File: src/rtl/latch_bank_loader.sv
// Serial-to-parallel write controller for a bank of D latches with async set/reset.
// Produces registered, glitch-free D/CE/SR/SRINIT with a setup and a hold cycle around each CE pulse.
module latch_bank_loader #(
    parameter int WIDTH  = 8,
    parameter int DEPTH  = 4,
    parameter int ADDR_W = (DEPTH > 1) ? $clog2(DEPTH) : 1
) (
    input  logic              clk,
    input  logic              rst_n,
    input  logic              in_valid,
    output logic              in_ready,
    input  logic              in_bit,
    input  logic [ADDR_W-1:0] in_addr,
    input  logic              clr_req,
    input  logic [WIDTH-1:0]  init_val,
    output logic [WIDTH-1:0]  lat_d,
    output logic [DEPTH-1:0]  lat_ce,
    output logic              lat_sr,
    output logic [WIDTH-1:0]  lat_srinit,
    output logic              busy,
    output logic              done,
    output logic              err
);

    localparam int CNT_W = $clog2(WIDTH + 1);

    localparam logic [2:0] S_IDLE   = 3'd0;
    localparam logic [2:0] S_SHIFT  = 3'd1;
    localparam logic [2:0] S_SETUP  = 3'd2;
    localparam logic [2:0] S_STROBE = 3'd3;
    localparam logic [2:0] S_HOLD   = 3'd4;
    localparam logic [2:0] S_CLEAR1 = 3'd5;
    localparam logic [2:0] S_CLEAR2 = 3'd6;

    localparam logic [CNT_W-1:0] LAST_CNT  = CNT_W'(WIDTH - 1);
    localparam logic [ADDR_W:0]  DEPTH_LIM = (ADDR_W + 1)'(DEPTH);

    logic [2:0]        state;
    logic [WIDTH-1:0]  shreg;
    logic [CNT_W-1:0]  cnt;
    logic [ADDR_W-1:0] addr_q;

    logic [WIDTH-1:0]  shift_nxt;
    logic              addr_ok;
    logic [DEPTH-1:0]  ce_dec;

    // Only IDLE and SHIFT take bits; never depends on in_valid.
    assign in_ready = (state == S_IDLE) || (state == S_SHIFT);

    // NOTE: every always_comb output gets a default first so no path infers a latch.
    always_comb begin
        shift_nxt = (shreg << 1) | WIDTH'(in_bit);
        addr_ok   = ({1'b0, addr_q} < DEPTH_LIM);
        ce_dec    = '0;
        if (addr_ok) begin
            ce_dec = DEPTH'(1) << addr_q;
        end
    end

    // NOTE: sequential state uses non-blocking assignments so all flops update together at the edge.
    always_ff @(posedge clk or negedge rst_n) begin
        if (!rst_n) begin
            state      <= S_IDLE;
            shreg      <= '0;
            cnt        <= '0;
            addr_q     <= '0;
            lat_d      <= '0;
            lat_ce     <= '0;
            lat_sr     <= 1'b0;
            lat_srinit <= '0;
            busy       <= 1'b0;
            done       <= 1'b0;
            err        <= 1'b0;
        end else begin
            done <= 1'b0;
            err  <= 1'b0;
            case (state)
                S_IDLE: begin
                    // Clear wins over a bit offered in the same cycle; that bit is dropped.
                    if (clr_req) begin
                        lat_srinit <= init_val;
                        lat_sr     <= 1'b1;
                        busy       <= 1'b1;
                        state      <= S_CLEAR1;
                    end else if (in_valid) begin
                        addr_q <= in_addr;
                        shreg  <= WIDTH'(in_bit);
                        cnt    <= CNT_W'(1);
                        busy   <= 1'b1;
                        if (WIDTH == 1) begin
                            lat_d <= WIDTH'(in_bit);
                            state <= S_SETUP;
                        end else begin
                            state <= S_SHIFT;
                        end
                    end
                end
                S_SHIFT: begin
                    if (in_valid) begin
                        shreg <= shift_nxt;
                        cnt   <= cnt + 1'b1;
                        if (cnt == LAST_CNT) begin
                            lat_d <= shift_nxt;
                            state <= S_SETUP;
                        end
                    end
                end
                S_SETUP: begin
                    lat_ce <= ce_dec;
                    err    <= !addr_ok;
                    state  <= S_STROBE;
                end
                S_STROBE: begin
                    lat_ce <= '0;
                    done   <= 1'b1;
                    state  <= S_HOLD;
                end
                S_HOLD: begin
                    shreg <= '0;
                    cnt   <= '0;
                    busy  <= 1'b0;
                    state <= S_IDLE;
                end
                S_CLEAR1: begin
                    done  <= 1'b1;
                    state <= S_CLEAR2;
                end
                S_CLEAR2: begin
                    lat_sr <= 1'b0;
                    busy   <= 1'b0;
                    state  <= S_IDLE;
                end
                default: begin
                    lat_ce <= '0;
                    lat_sr <= 1'b0;
                    busy   <= 1'b0;
                    state  <= S_IDLE;
                end
            endcase
        end
    end

endmodule

File: config.mk
export PLATFORM = asap7
export DESIGN_NAME = latch_bank_loader
export DESIGN_NICKNAME = d
export VERILOG_FILES = /design/src/rtl/latch_bank_loader.sv
export SDC_FILE = /design/constraint.sdc
export NUM_CORES = 1
export LEC_CHECK = 0
export BUFFER_PORTS_ARGS = -buffer_cell BUFx2_ASAP7_75t_R
export CAP_MARGIN = 10
export CORE_MARGIN = 2
export CORE_UTILIZATION = 28
export CORNER = BC
export CTS_BUF_LIST = BUFx8_ASAP7_75t_R
export DETAILED_ROUTE_END_ITERATION = 10
export PLACE_DENSITY = 0.58
export SLEW_MARGIN = 40
export SYNTH_ARGS = -nofsm -noshare
export SYNTH_HDL_FRONTEND = slang
export SYNTH_SLANG_ARGS = --single-unit
File: constraint.sdc
# times in ps, capacitances in fF
create_clock -name clk -period 435 [get_ports clk]
set_clock_uncertainty 10 [all_clocks]
set_input_delay 21.75 -clock clk [delete_from_list [all_inputs] [get_ports clk]]
set_output_delay 21.75 -clock clk [all_outputs]
set_load 10 [all_outputs]
==> metrics.txt, run 1 <==
# TYPE chip_impl_metric gauge
chip_impl_metric{name="period_share",unit="%"} 56.0
chip_impl_info{name="worst_hold_path.endpoint",value="lat_srinit[2]"} 1
chip_impl_metric{name="cts.htree.levels",unit=""} 2
chip_impl_metric{name="max_slew_margin",unit="%"} 61.4
chip_impl_metric{name="hold_depth",unit=""} 3
chip_impl_metric{name="cts_sinks",unit=""} 39
chip_impl_metric{name="m4RoutedLength",unit="µm"} 48
chip_impl_metric{name="drt_pass1_iterations",unit=""} 3
chip_impl_metric{name="detail_route.vias_per_cell",unit=""} 5.42
chip_impl_info{name="final_common_cell",value="BUFx2_ASAP7_75t_R"} 1
chip_impl_metric{name="routed-via-count",unit=""} 1923
chip_impl_metric{name="postSynthCellCount",unit=""} 189
chip_impl_info{name="netlist_top_cells_area",value="DFFASRHQNx1_ASAP7_75t_R 54%, AO21x1_ASAP7_75t_R 9.3%, INVx1_ASAP7_75t_R 6.1%"} 1
chip_impl_metric{name="initial_core_utilization",unit="%"} 28.6
chip_impl_metric{name="crit_fanout",unit=""} 24
chip_impl_metric{name="cts.clk_slew.worst_paths",unit="ps"} 12
chip_impl_metric{name="stdcell_count",unit=""} 355
chip_impl_metric{name="diodes",unit=""} 0
chip_impl_metric{name="hpwlAfterDp",unit="µm"} 395
chip_impl_metric{name="placed_cells_incl_taps",unit=""} 326
chip_impl_metric{name="p_leak",unit="nW"} 15.6
chip_impl_metric{name="largest_net_degree_at_the_start_of_global_routing",unit=""} 40
chip_impl_metric{name="synth.cell_area",unit="µm²"} 27.3
chip_impl_metric{name="post_route_cells_drive_above_1_share",unit="%"} 33.9
chip_impl_info{name="timing.setup.critical_path_class",value="register to register"} 1
chip_impl_info{name="most-common-layout-cells",value="59 x BUFx2_ASAP7_75t_R, 39 x INVx1_ASAP7_75t_R, 39 x DFFASRHQNx1_ASAP7_75t_R, 39 x TIEHIx1_ASAP7_75t_R, 29 x AO21x1_ASAP7_75t_R"} 1
chip_impl_metric{name="post_cts.resized_instances",unit=""} 0
chip_impl_metric{name="clk_path_buf_depth",unit=""} 2
chip_impl_metric{name="die_h",unit="µm"} 13.9
chip_impl_metric{name="worst_ep_arrival_time",unit="ps"} 256
chip_impl_metric{name="count_of_pins_on_the_block_boundary",unit=""} 40
chip_impl_info{name="run_status",value="completed"} 1
chip_impl_metric{name="synthDominantCellAreaShare",unit="%"} 54.1
chip_impl_metric{name="port-buffer-count",unit=""} 38
chip_impl_metric{name="clkLatencyLatePin",unit="ps"} 36
chip_impl_metric{name="synth.yosys.seq_area_share",unit="%"} 54.1
chip_impl_metric{name="post_place_setup_slack",unit="ps"} 192
chip_impl_info{name="reg2reg_to",value="lat_d[5]"} 1
chip_impl_info{name="grt_setup_unrepaired",value="no"} 1
chip_impl_metric{name="wl_m2",unit="µm"} 211
chip_impl_metric{name="fmax",unit="GHz"} 4.11
chip_impl_metric{name="drt-total-wl",unit="µm"} 532
chip_impl_metric{name="cts_setup_buffers",unit=""} 0
chip_impl_metric{name="report.final.hold_viol_count",unit=""} 0
chip_impl_metric{name="via_count_of_the_first_global_routing_pass",unit=""} 1761
chip_impl_metric{name="dpl_cell_area",unit="µm²"} 32.8
chip_impl_metric{name="route.m3.wl",unit="µm"} 249
chip_impl_metric{name="cell_area_after_layout",unit="µm²"} 35.4
chip_impl_metric{name="totalNegativeSetupSlack",unit="ps"} 0
chip_impl_metric{name="post-route-worst-setup-slack",unit="ps"} 191
chip_impl_metric{name="synthesis.area_per_instance",unit="µm²"} 0.145
chip_impl_info{name="synth_area_leader_cell",value="DFFASRHQNx1_ASAP7_75t_R"} 1
chip_impl_metric{name="layout_min_cycle_time",unit="ps"} 244
chip_impl_info{name="worst_hold_path_type",value="primary input to register"} 1
chip_impl_metric{name="route.detailed.wl_per_inst",unit="µm"} 1.50
chip_impl_metric{name="setup-violations-final",unit=""} 0
chip_impl_metric{name="drt_first_iter_violations",unit=""} 41
chip_impl_metric{name="setup.reg_to_reg.worst_slack",unit="ps"} 191
chip_impl_metric{name="die_width",unit="µm"} 13.9
chip_impl_metric{name="fp.coreArea",unit="µm²"} 95.5
chip_impl_metric{name="r2r.worst_path.cells",unit=""} 3
chip_impl_metric{name="max_cap_viol_count",unit=""} 0
chip_impl_metric{name="critPathRequiredTime",unit="ps"} 447
chip_impl_info{name="setup.worst_path.end_class",value="register"} 1
chip_impl_metric{name="gp_congestion",unit=""} 0.521
chip_impl_metric{name="floorplan.die_area",unit="µm²"} 193
chip_impl_metric{name="irDropWorstVdd",unit="mV"} 4.95
chip_impl_metric{name="global_route.overflow_total",unit=""} 0
chip_impl_info{name="cts_tree",value="done"} 1
chip_impl_metric{name="synth-warning-count",unit=""} 1
chip_impl_metric{name="yosys_register_bits",unit=""} 39
chip_impl_metric{name="layout.nets",unit=""} 297
chip_impl_metric{name="cts_made_buffers",unit=""} 5
chip_impl_metric{name="power.density",unit="nW/µm²"} 21400
chip_impl_metric{name="flow.area_growth_from_synthesis",unit="%"} 29.5
chip_impl_metric{name="floorplan.rows",unit=""} 36
chip_impl_info{name="reg2reg_from",value="state[1]"} 1
chip_impl_metric{name="grt_first_pass_wirelength",unit="µm"} 893
chip_impl_info{name="worstHoldStart",value="init_val[2]"} 1
chip_impl_metric{name="tightest_slew",unit="ps"} 124
chip_impl_metric{name="timing_max_transition_violations_final",unit=""} 0
chip_impl_info{name="clk_root_buffer_cell",value="BUFx8_ASAP7_75t_R"} 1
chip_impl_metric{name="residual_antenna_violating_net_count_after_detailed_routing",unit=""} 0
chip_impl_metric{name="drc_errors",unit=""} 0
chip_impl_metric{name="synth.lib_cells_used.distinct",unit=""} 32
chip_impl_metric{name="global_route_total_usage_across_every_layer",unit="%"} 3.49
chip_impl_info{name="critical_path.startpoint_type",value="register"} 1
routing by layer:
| layer | vias up | part of all wire [%] | global-route usage [%] |
|---|---|---|---|
| M1 | 769 | - | - |
| M2 | 1024 | 40 | 7.95 |
| M3 | 103 | 47 | 6.33 |
| M4 | 27 | 9.0 | 1.67 |
| M5 | 0 | 4.1 | 1.21 |
| M6 | 0 | 0 | 0 |
| M7 | - | 0 | 0 |
critical path, cell delays in order (launching register included):
cell                     delay [ps]
DFFASRHQNx1_ASAP7_75t_R          88
AND3x1_ASAP7_75t_R               59
NAND2x1_ASAP7_75t_R              45
OA21x2_ASAP7_75t_R               24
area by class of cell:
type | instances | area, µm²
tap | 72 | 2.10
clock inverter | 3 | 0.190
inverter | 39 | 1.72
sequential | 39 | 14.8
clock buffer | 5 | 0.875
multi-input combinational | 98 | 9.68
fill | 472 | 60.1
tie | 40 | 1.75
timing repair buffer | 59 | 4.30
logic make-up (layout without fill, tap and decap cells):
family	Yosys count	in the layout	share of synthesized area (%)
other	2	40	0.320
XOR/XNOR	1	1	0.587
buffers and inverters	50	106	10.2
AND/OR/NAND/NOR	45	45	16.0
AO/OA/AOI/OAI	52	52	18.8
flip-flops	39	39	54.1
worst max path at each step:
stage,from,end,slack [ps]
global placement,state[1],lat_d[7],196
CTS,state[1],lat_d[6],191
global route,state[1],lat_d[6],180
finish,state[1],lat_d[5],191
detailed placement,state[1],lat_d[7],192
floorplan,cnt[1],lat_d[1],258
registers in the layout, summed over array words and instances (netlist names):
name	count
cnt	4
done	1
state	3
addr_q	2
lat_ce	4
busy	1
shreg	7
lat_sr	1
lat_d	8
lat_srinit	8
timing repair:
action / in CTS / in global routing
setup endpoints to repair: 0 / 0
hold buffers: 20 / 1
hold endpoints to repair: 12 / 1
synth_stat cells:
| cell | instances |
|---|---|
| OA21x2_ASAP7_75t_R | 8 |
| AO32x1_ASAP7_75t_R | 5 |
| BUFx2_ASAP7_75t_R | 3 |
| INVx2_ASAP7_75t_R | 1 |
| OR4x1_ASAP7_75t_R | 2 |
| INVx1_ASAP7_75t_R | 38 |
| OAI21x1_ASAP7_75t_R | 2 |
| NOR2x1_ASAP7_75t_R | 13 |
| AO22x1_ASAP7_75t_R | 1 |
| AND5x1_ASAP7_75t_R | 4 |
| AO22x2_ASAP7_75t_R | 1 |
| TIELOx1_ASAP7_75t_R | 1 |
| AO221x1_ASAP7_75t_R | 1 |
| XOR2x2_ASAP7_75t_R | 1 |
| BUFx3_ASAP7_75t_R | 5 |
| NAND2x2_ASAP7_75t_R | 1 |
| TIEHIx1_ASAP7_75t_R | 1 |
| OR3x2_ASAP7_75t_R | 1 |
| AND2x2_ASAP7_75t_R | 5 |
| AND4x2_ASAP7_75t_R | 6 |
| AOI21x1_ASAP7_75t_R | 1 |
| AND4x1_ASAP7_75t_R | 3 |
| OR3x1_ASAP7_75t_R | 1 |
| AO21x1_ASAP7_75t_R | 29 |
| BUFx4f_ASAP7_75t_R | 1 |
| DFFASRHQNx1_ASAP7_75t_R | 39 |
| NAND2x1_ASAP7_75t_R | 2 |
| AO21x2_ASAP7_75t_R | 2 |
| OA211x2_ASAP7_75t_R | 2 |
| OR2x2_ASAP7_75t_R | 2 |
| AND3x1_ASAP7_75t_R | 5 |
| BUFx6f_ASAP7_75t_R | 2 |
where the power goes:
| group | leakage (nW) | internal (mW) | switching (mW) |
|---|---|---|---|
| combinational | 10.5 | 0.144 | 0.261 |
| sequential | 4.28 | 0.199 | 0.0502 |
| clock | 0.875 | 0.0549 | 0.0471 |
| total | 15.6 | 0.399 | 0.358 |
through the flow:
| stage | utilization [%] | hold slack [ps] | total power [mW] |
|---|---|---|---|
| after global routing | 37.1 | 1.29 | 0.786 |
| after detailed placement | 34.3 | 26.8 | 0.658 |
| after CTS | 37.0 | 0.0194 | 0.764 |
| final | 37.1 | 0.882 | 0.756 |
| after floorplan | - | -5.15 | 0.603 |
| after global placement | 34.3 | 26.5 | 0.655 |
No activity file was read; power rests on OpenSTA's default activity.
==> run 2: changes to the inputs <==
--- a/config.mk
+++ b/config.mk
@@ -5,6 +5,7 @@
 export SDC_FILE = /design/constraint.sdc
 export NUM_CORES = 1
 export LEC_CHECK = 0
+export ABC_AREA = 1
 export BUFFER_PORTS_ARGS = -buffer_cell BUFx2_ASAP7_75t_R
 export CAP_MARGIN = 10
 export CORE_MARGIN = 2
@@ -12,7 +13,7 @@
 export CORNER = BC
 export CTS_BUF_LIST = BUFx8_ASAP7_75t_R
 export DETAILED_ROUTE_END_ITERATION = 10
-export PLACE_DENSITY = 0.58
+export PLACE_DENSITY = 0.57
 export SLEW_MARGIN = 40
 export SYNTH_ARGS = -nofsm -noshare
 export SYNTH_HDL_FRONTEND = slang
==> constraint.sdc (replaced) <==
# times in ps, capacitances in fF
create_clock -name clk -period 236 [get_ports clk]
set_clock_uncertainty 10 [all_clocks]
set_input_delay 11.8 -clock clk [delete_from_list [all_inputs] [get_ports clk]]
set_output_delay 11.8 -clock clk [all_outputs]
set_load 10 [all_outputs]
==> run 2 against run 1 <==
Net effect: the run now ends with hold timing unresolved; sequential cell count unchanged; die area increased by 8.0%; core utilization increased by 0.10 points; sequential share of layout area decreased by 4.4 points; sequential power is 64% higher; global-route usage down 0.098 points; critical path depth is 3 higher; first-iteration DRC count fell by 39%; design area increased by 12%.
==> metrics.txt, run 2 <==
# TYPE chip_impl_metric gauge
chip_impl_info{name="synth_area_leader_cell",value="DFFASRHQNx1_ASAP7_75t_R"} 1
chip_impl_metric{name="global_route_total_usage_across_every_layer",unit="%"} 3.39
chip_impl_info{name="synth_common_cells",value="39 x DFFASRHQNx1_ASAP7_75t_R, 37 x INVx1_ASAP7_75t_R, 29 x NAND2x1_ASAP7_75t_R"} 1
chip_impl_info{name="clk_root_buffer_cell",value="BUFx8_ASAP7_75t_R"} 1
chip_impl_metric{name="critPathRequiredTime",unit="ps"} 249
chip_impl_metric{name="postSynthCellCount",unit=""} 213
chip_impl_info{name="biggestRegsByFlops",value="lat_d: 8 flops, lat_srinit: 8 flops, shreg: 7 flops"} 1
chip_impl_metric{name="floorplan.die_area",unit="µm²"} 208
chip_impl_metric{name="route.detailed.wl_per_inst",unit="µm"} 1.41
chip_impl_metric{name="power.density",unit="nW/µm²"} 33600
chip_impl_metric{name="p_leak",unit="nW"} 18.8
chip_impl_metric{name="clkLatencyLatePin",unit="ps"} 36
chip_impl_metric{name="synthAdderAreaFrac",unit="%"} 0
chip_impl_metric{name="setup-violations-final",unit=""} 0
chip_impl_metric{name="layout_min_cycle_time",unit="ps"} 210
chip_impl_metric{name="worst_ep_arrival_time",unit="ps"} 223
chip_impl_metric{name="synth-warning-count",unit=""} 1
chip_impl_info{name="timing.setup.critical_path_class",value="register to register"} 1
chip_impl_metric{name="cell_area_after_layout",unit="µm²"} 39.5
chip_impl_info{name="critical_path.startpoint_type",value="register"} 1
chip_impl_metric{name="crit_fanout",unit=""} 11
chip_impl_metric{name="synthDominantCellAreaShare",unit="%"} 48.6
chip_impl_metric{name="cts_made_buffers",unit=""} 5
chip_impl_metric{name="cts.clk_slew.worst_paths",unit="ps"} 12
chip_impl_info{name="grt_setup_unrepaired",value="no"} 1
chip_impl_info{name="netlist_top_cells_area",value="DFFASRHQNx1_ASAP7_75t_R 49%, NAND2x1_ASAP7_75t_R 8.3%, OAI21x1_ASAP7_75t_R 6.1%"} 1
chip_impl_metric{name="initial_core_utilization",unit="%"} 28.6
chip_impl_metric{name="floorplan.rows",unit=""} 38
chip_impl_metric{name="setup.reg_to_reg.worst_slack",unit="ps"} 26
chip_impl_metric{name="drc_errors",unit=""} 0
chip_impl_metric{name="final_core_utilization",unit="%"} 37.2
chip_impl_metric{name="multiInputGateArea",unit="µm²"} 12.8
chip_impl_metric{name="dpl_cell_area",unit="µm²"} 36.6
chip_impl_info{name="startpoint",value="state[1]"} 1
chip_impl_metric{name="synth-xor-area-share",unit="%"} 0.527
chip_impl_info{name="yosys_most_used_dff",value="DFFASRHQNx1_ASAP7_75t_R"} 1
chip_impl_metric{name="die_h",unit="µm"} 14.4
chip_impl_metric{name="synth-async-reset-ratio",unit="%"} 100
chip_impl_metric{name="largest_net_degree_at_the_start_of_global_routing",unit=""} 40
chip_impl_info{name="worst_hold_path_type",value="primary input to asynchronous set/reset pin"} 1
chip_impl_metric{name="synthesis.area_per_instance",unit="µm²"} 0.143
chip_impl_metric{name="die_width",unit="µm"} 14.4
chip_impl_metric{name="drt_first_iter_violations",unit=""} 25
chip_impl_metric{name="diodes",unit=""} 0
chip_impl_metric{name="final.fill_count",unit=""} 582
chip_impl_metric{name="period_share",unit="%"} 89.1
chip_impl_metric{name="report.final.hold_viol_count",unit=""} 1
chip_impl_metric{name="hpwlAfterDp",unit="µm"} 435
chip_impl_metric{name="synthSimpleGateAreaFrac",unit="%"} 26.4
chip_impl_metric{name="via_count_of_the_first_global_routing_pass",unit=""} 1947
chip_impl_info{name="cts_tree",value="done"} 1
chip_impl_metric{name="whs",unit="ps"} -0.0843
chip_impl_info{name="reg2reg_to",value="shreg[6]"} 1
chip_impl_metric{name="synth.lib_cells_used.distinct",unit=""} 27
chip_impl_metric{name="fmax",unit="GHz"} 4.76
chip_impl_metric{name="clk_path_buf_depth",unit=""} 2
chip_impl_metric{name="synth.cell_area",unit="µm²"} 30.4
chip_impl_metric{name="residual_antenna_violating_net_count_after_detailed_routing",unit=""} 0
chip_impl_metric{name="fp.coreArea",unit="µm²"} 106
chip_impl_info{name="worstSetupEndpoint",value="shreg[6]"} 1
chip_impl_info{name="run_status",value="finished with violations"} 1
chip_impl_info{name="setup.worst_path.end_class",value="register"} 1
chip_impl_metric{name="drt_pass1_iterations",unit=""} 3
chip_impl_metric{name="port-buffer-count",unit=""} 38
chip_impl_metric{name="totalNegativeSetupSlack",unit="ps"} 0
chip_impl_metric{name="gp_congestion",unit=""} 0.540
chip_impl_info{name="synth_comb_area_leader",value="simple AND/OR/NAND/NOR gates"} 1
chip_impl_metric{name="yosys_register_bits",unit=""} 39
chip_impl_metric{name="r2r.worst_path.cells",unit=""} 6
chip_impl_metric{name="cts.htree.levels",unit=""} 2
chip_impl_metric{name="synthesized_area_fraction_occupied_by_ao_oa_aoi_and_oai_cells",unit="%"} 15.1
chip_impl_metric{name="grt_first_pass_wirelength",unit="µm"} 929
chip_impl_metric{name="global_route.overflow_total",unit=""} 0
chip_impl_metric{name="tightest_slew",unit="ps"} 123
chip_impl_metric{name="post_route_cells_drive_above_1_share",unit="%"} 30.9
chip_impl_metric{name="timing_max_transition_violations_final",unit=""} 0
chip_impl_metric{name="flow.area_growth_from_synthesis",unit="%"} 29.9
chip_impl_info{name="critical_path.slowest_cell",value="DFFASRHQNx1_ASAP7_75t_R"} 1
chip_impl_metric{name="layout.nets",unit=""} 331
chip_impl_metric{name="count_of_pins_on_the_block_boundary",unit=""} 40
chip_impl_info{name="failed_checks",value="hold timing"} 1
chip_impl_metric{name="routed-via-count",unit=""} 2020
chip_impl_metric{name="synth.yosys.seq_area_share",unit="%"} 48.6
chip_impl_metric{name="max_cap_viol_count",unit=""} 0
chip_impl_info{name="most-common-layout-cells",value="62 x BUFx2_ASAP7_75t_R, 39 x DFFASRHQNx1_ASAP7_75t_R, 39 x TIEHIx1_ASAP7_75t_R, 37 x INVx1_ASAP7_75t_R, 29 x NAND2x1_ASAP7_75t_R"} 1
chip_impl_metric{name="cts_sinks",unit=""} 39
chip_impl_info{name="final_common_cell",value="BUFx2_ASAP7_75t_R"} 1
chip_impl_info{name="path_cells",value="NAND3x2 -> NAND2x2 -> NAND2x2 -> BUFx3 -> NAND2x1 -> NAND2x1"} 1
chip_impl_metric{name="irDropWorstVdd",unit="mV"} 12.2
chip_impl_info{name="yosys.cell_count.top_type",value="DFFASRHQNx1_ASAP7_75t_R"} 1
chip_impl_metric{name="max_slew_margin",unit="%"} 61.5
chip_impl_info{name="reg2reg_from",value="state[1]"} 1
chip_impl_metric{name="detail_route.vias_per_cell",unit=""} 5.14
chip_impl_metric{name="seqCellArea",unit="µm²"} 14.8
chip_impl_metric{name="worst_path_largest_cell_delay",unit="ps"} 69
chip_impl_metric{name="drt-total-wl",unit="µm"} 556
==> run 2: where the power goes <==
part	internal (mW)	switching, mW
logic	0.225	0.485
clock network	0.118	0.0869
registers	0.334	0.0776
==> run 2: cell type report <==
class                           instances  area share, %
Sequential cell                        39           37.4
Multi-Input combinational cell        122           32.3
Timing Repair Buffer                   66           12.3
Tap cell                               76           5.61
Inverter                               42           4.94
Tie cell                               40           4.43
Clock buffer                            6           2.66
Clock inverter                          2          0.332
==> run 2: per-stage QoR <==
| step | std cells | setup WS (ps) | total power, mW |
|---|---|---|---|
| after floorplan | 251 | 50.1 | 1.03 |
| after global placement | 361 | 31.2 | 1.12 |
| after detailed placement | 361 | 28.3 | 1.12 |
| after CTS | 393 | 25.8 | 1.34 |
| after global routing | 393 | 18.4 | 1.38 |
| final | 393 | 25.8 | 1.33 |
==> run 2: cells by family (layout without fill, tap and decap cells) <==
group,Yosys count,count (layout)
AO/OA/AOI/OAI,44,44
XOR/XNOR,1,1
buffers and inverters,50,116
flip-flops,39,39
other,2,40
AND/OR/NAND/NOR,77,77
==> run 2: critical path: cells and delay by family (launching register included) <==
kind	cells	cell delay, ps
buffers and inverters	1	29
DFF	1	69
and+or+nand+nor	5	84
==> run 2: worst min-delay path by stage <==
stage	to	slack, ps	depth (start not counted)
6_report	lat_ce[3]	-0.08	2
5_1_grt	addr_q[1]	2	4
4_1_cts	addr_q[1]	2	4
3_5_place_dp	addr_q[1]	17	2
3_3_place_gp	addr_q[1]	17	2
2_1_floorplan	addr_q[0]	-15	0
==> run 2: repair_timing <==
item,4_1_cts,5_1_grt
hold buffers,24,0
hold endpoints to repair,52,0
setup buffers,0,0
resized for setup,0,0
==> run 2: metal layers <==
| layer | routed length [µm] | global-route usage [%] | share of wire [%] |
|---|---|---|---|
| M3 | 265 | 6.61 | 48 |
| M4 | 48 | 1.81 | 8.6 |
| M6 | 0 | 0 | 0 |
| M7 | 0 | 0 | 0 |
| M5 | 20 | 1.01 | 3.6 |
| M2 | 222 | 7.14 | 40 |
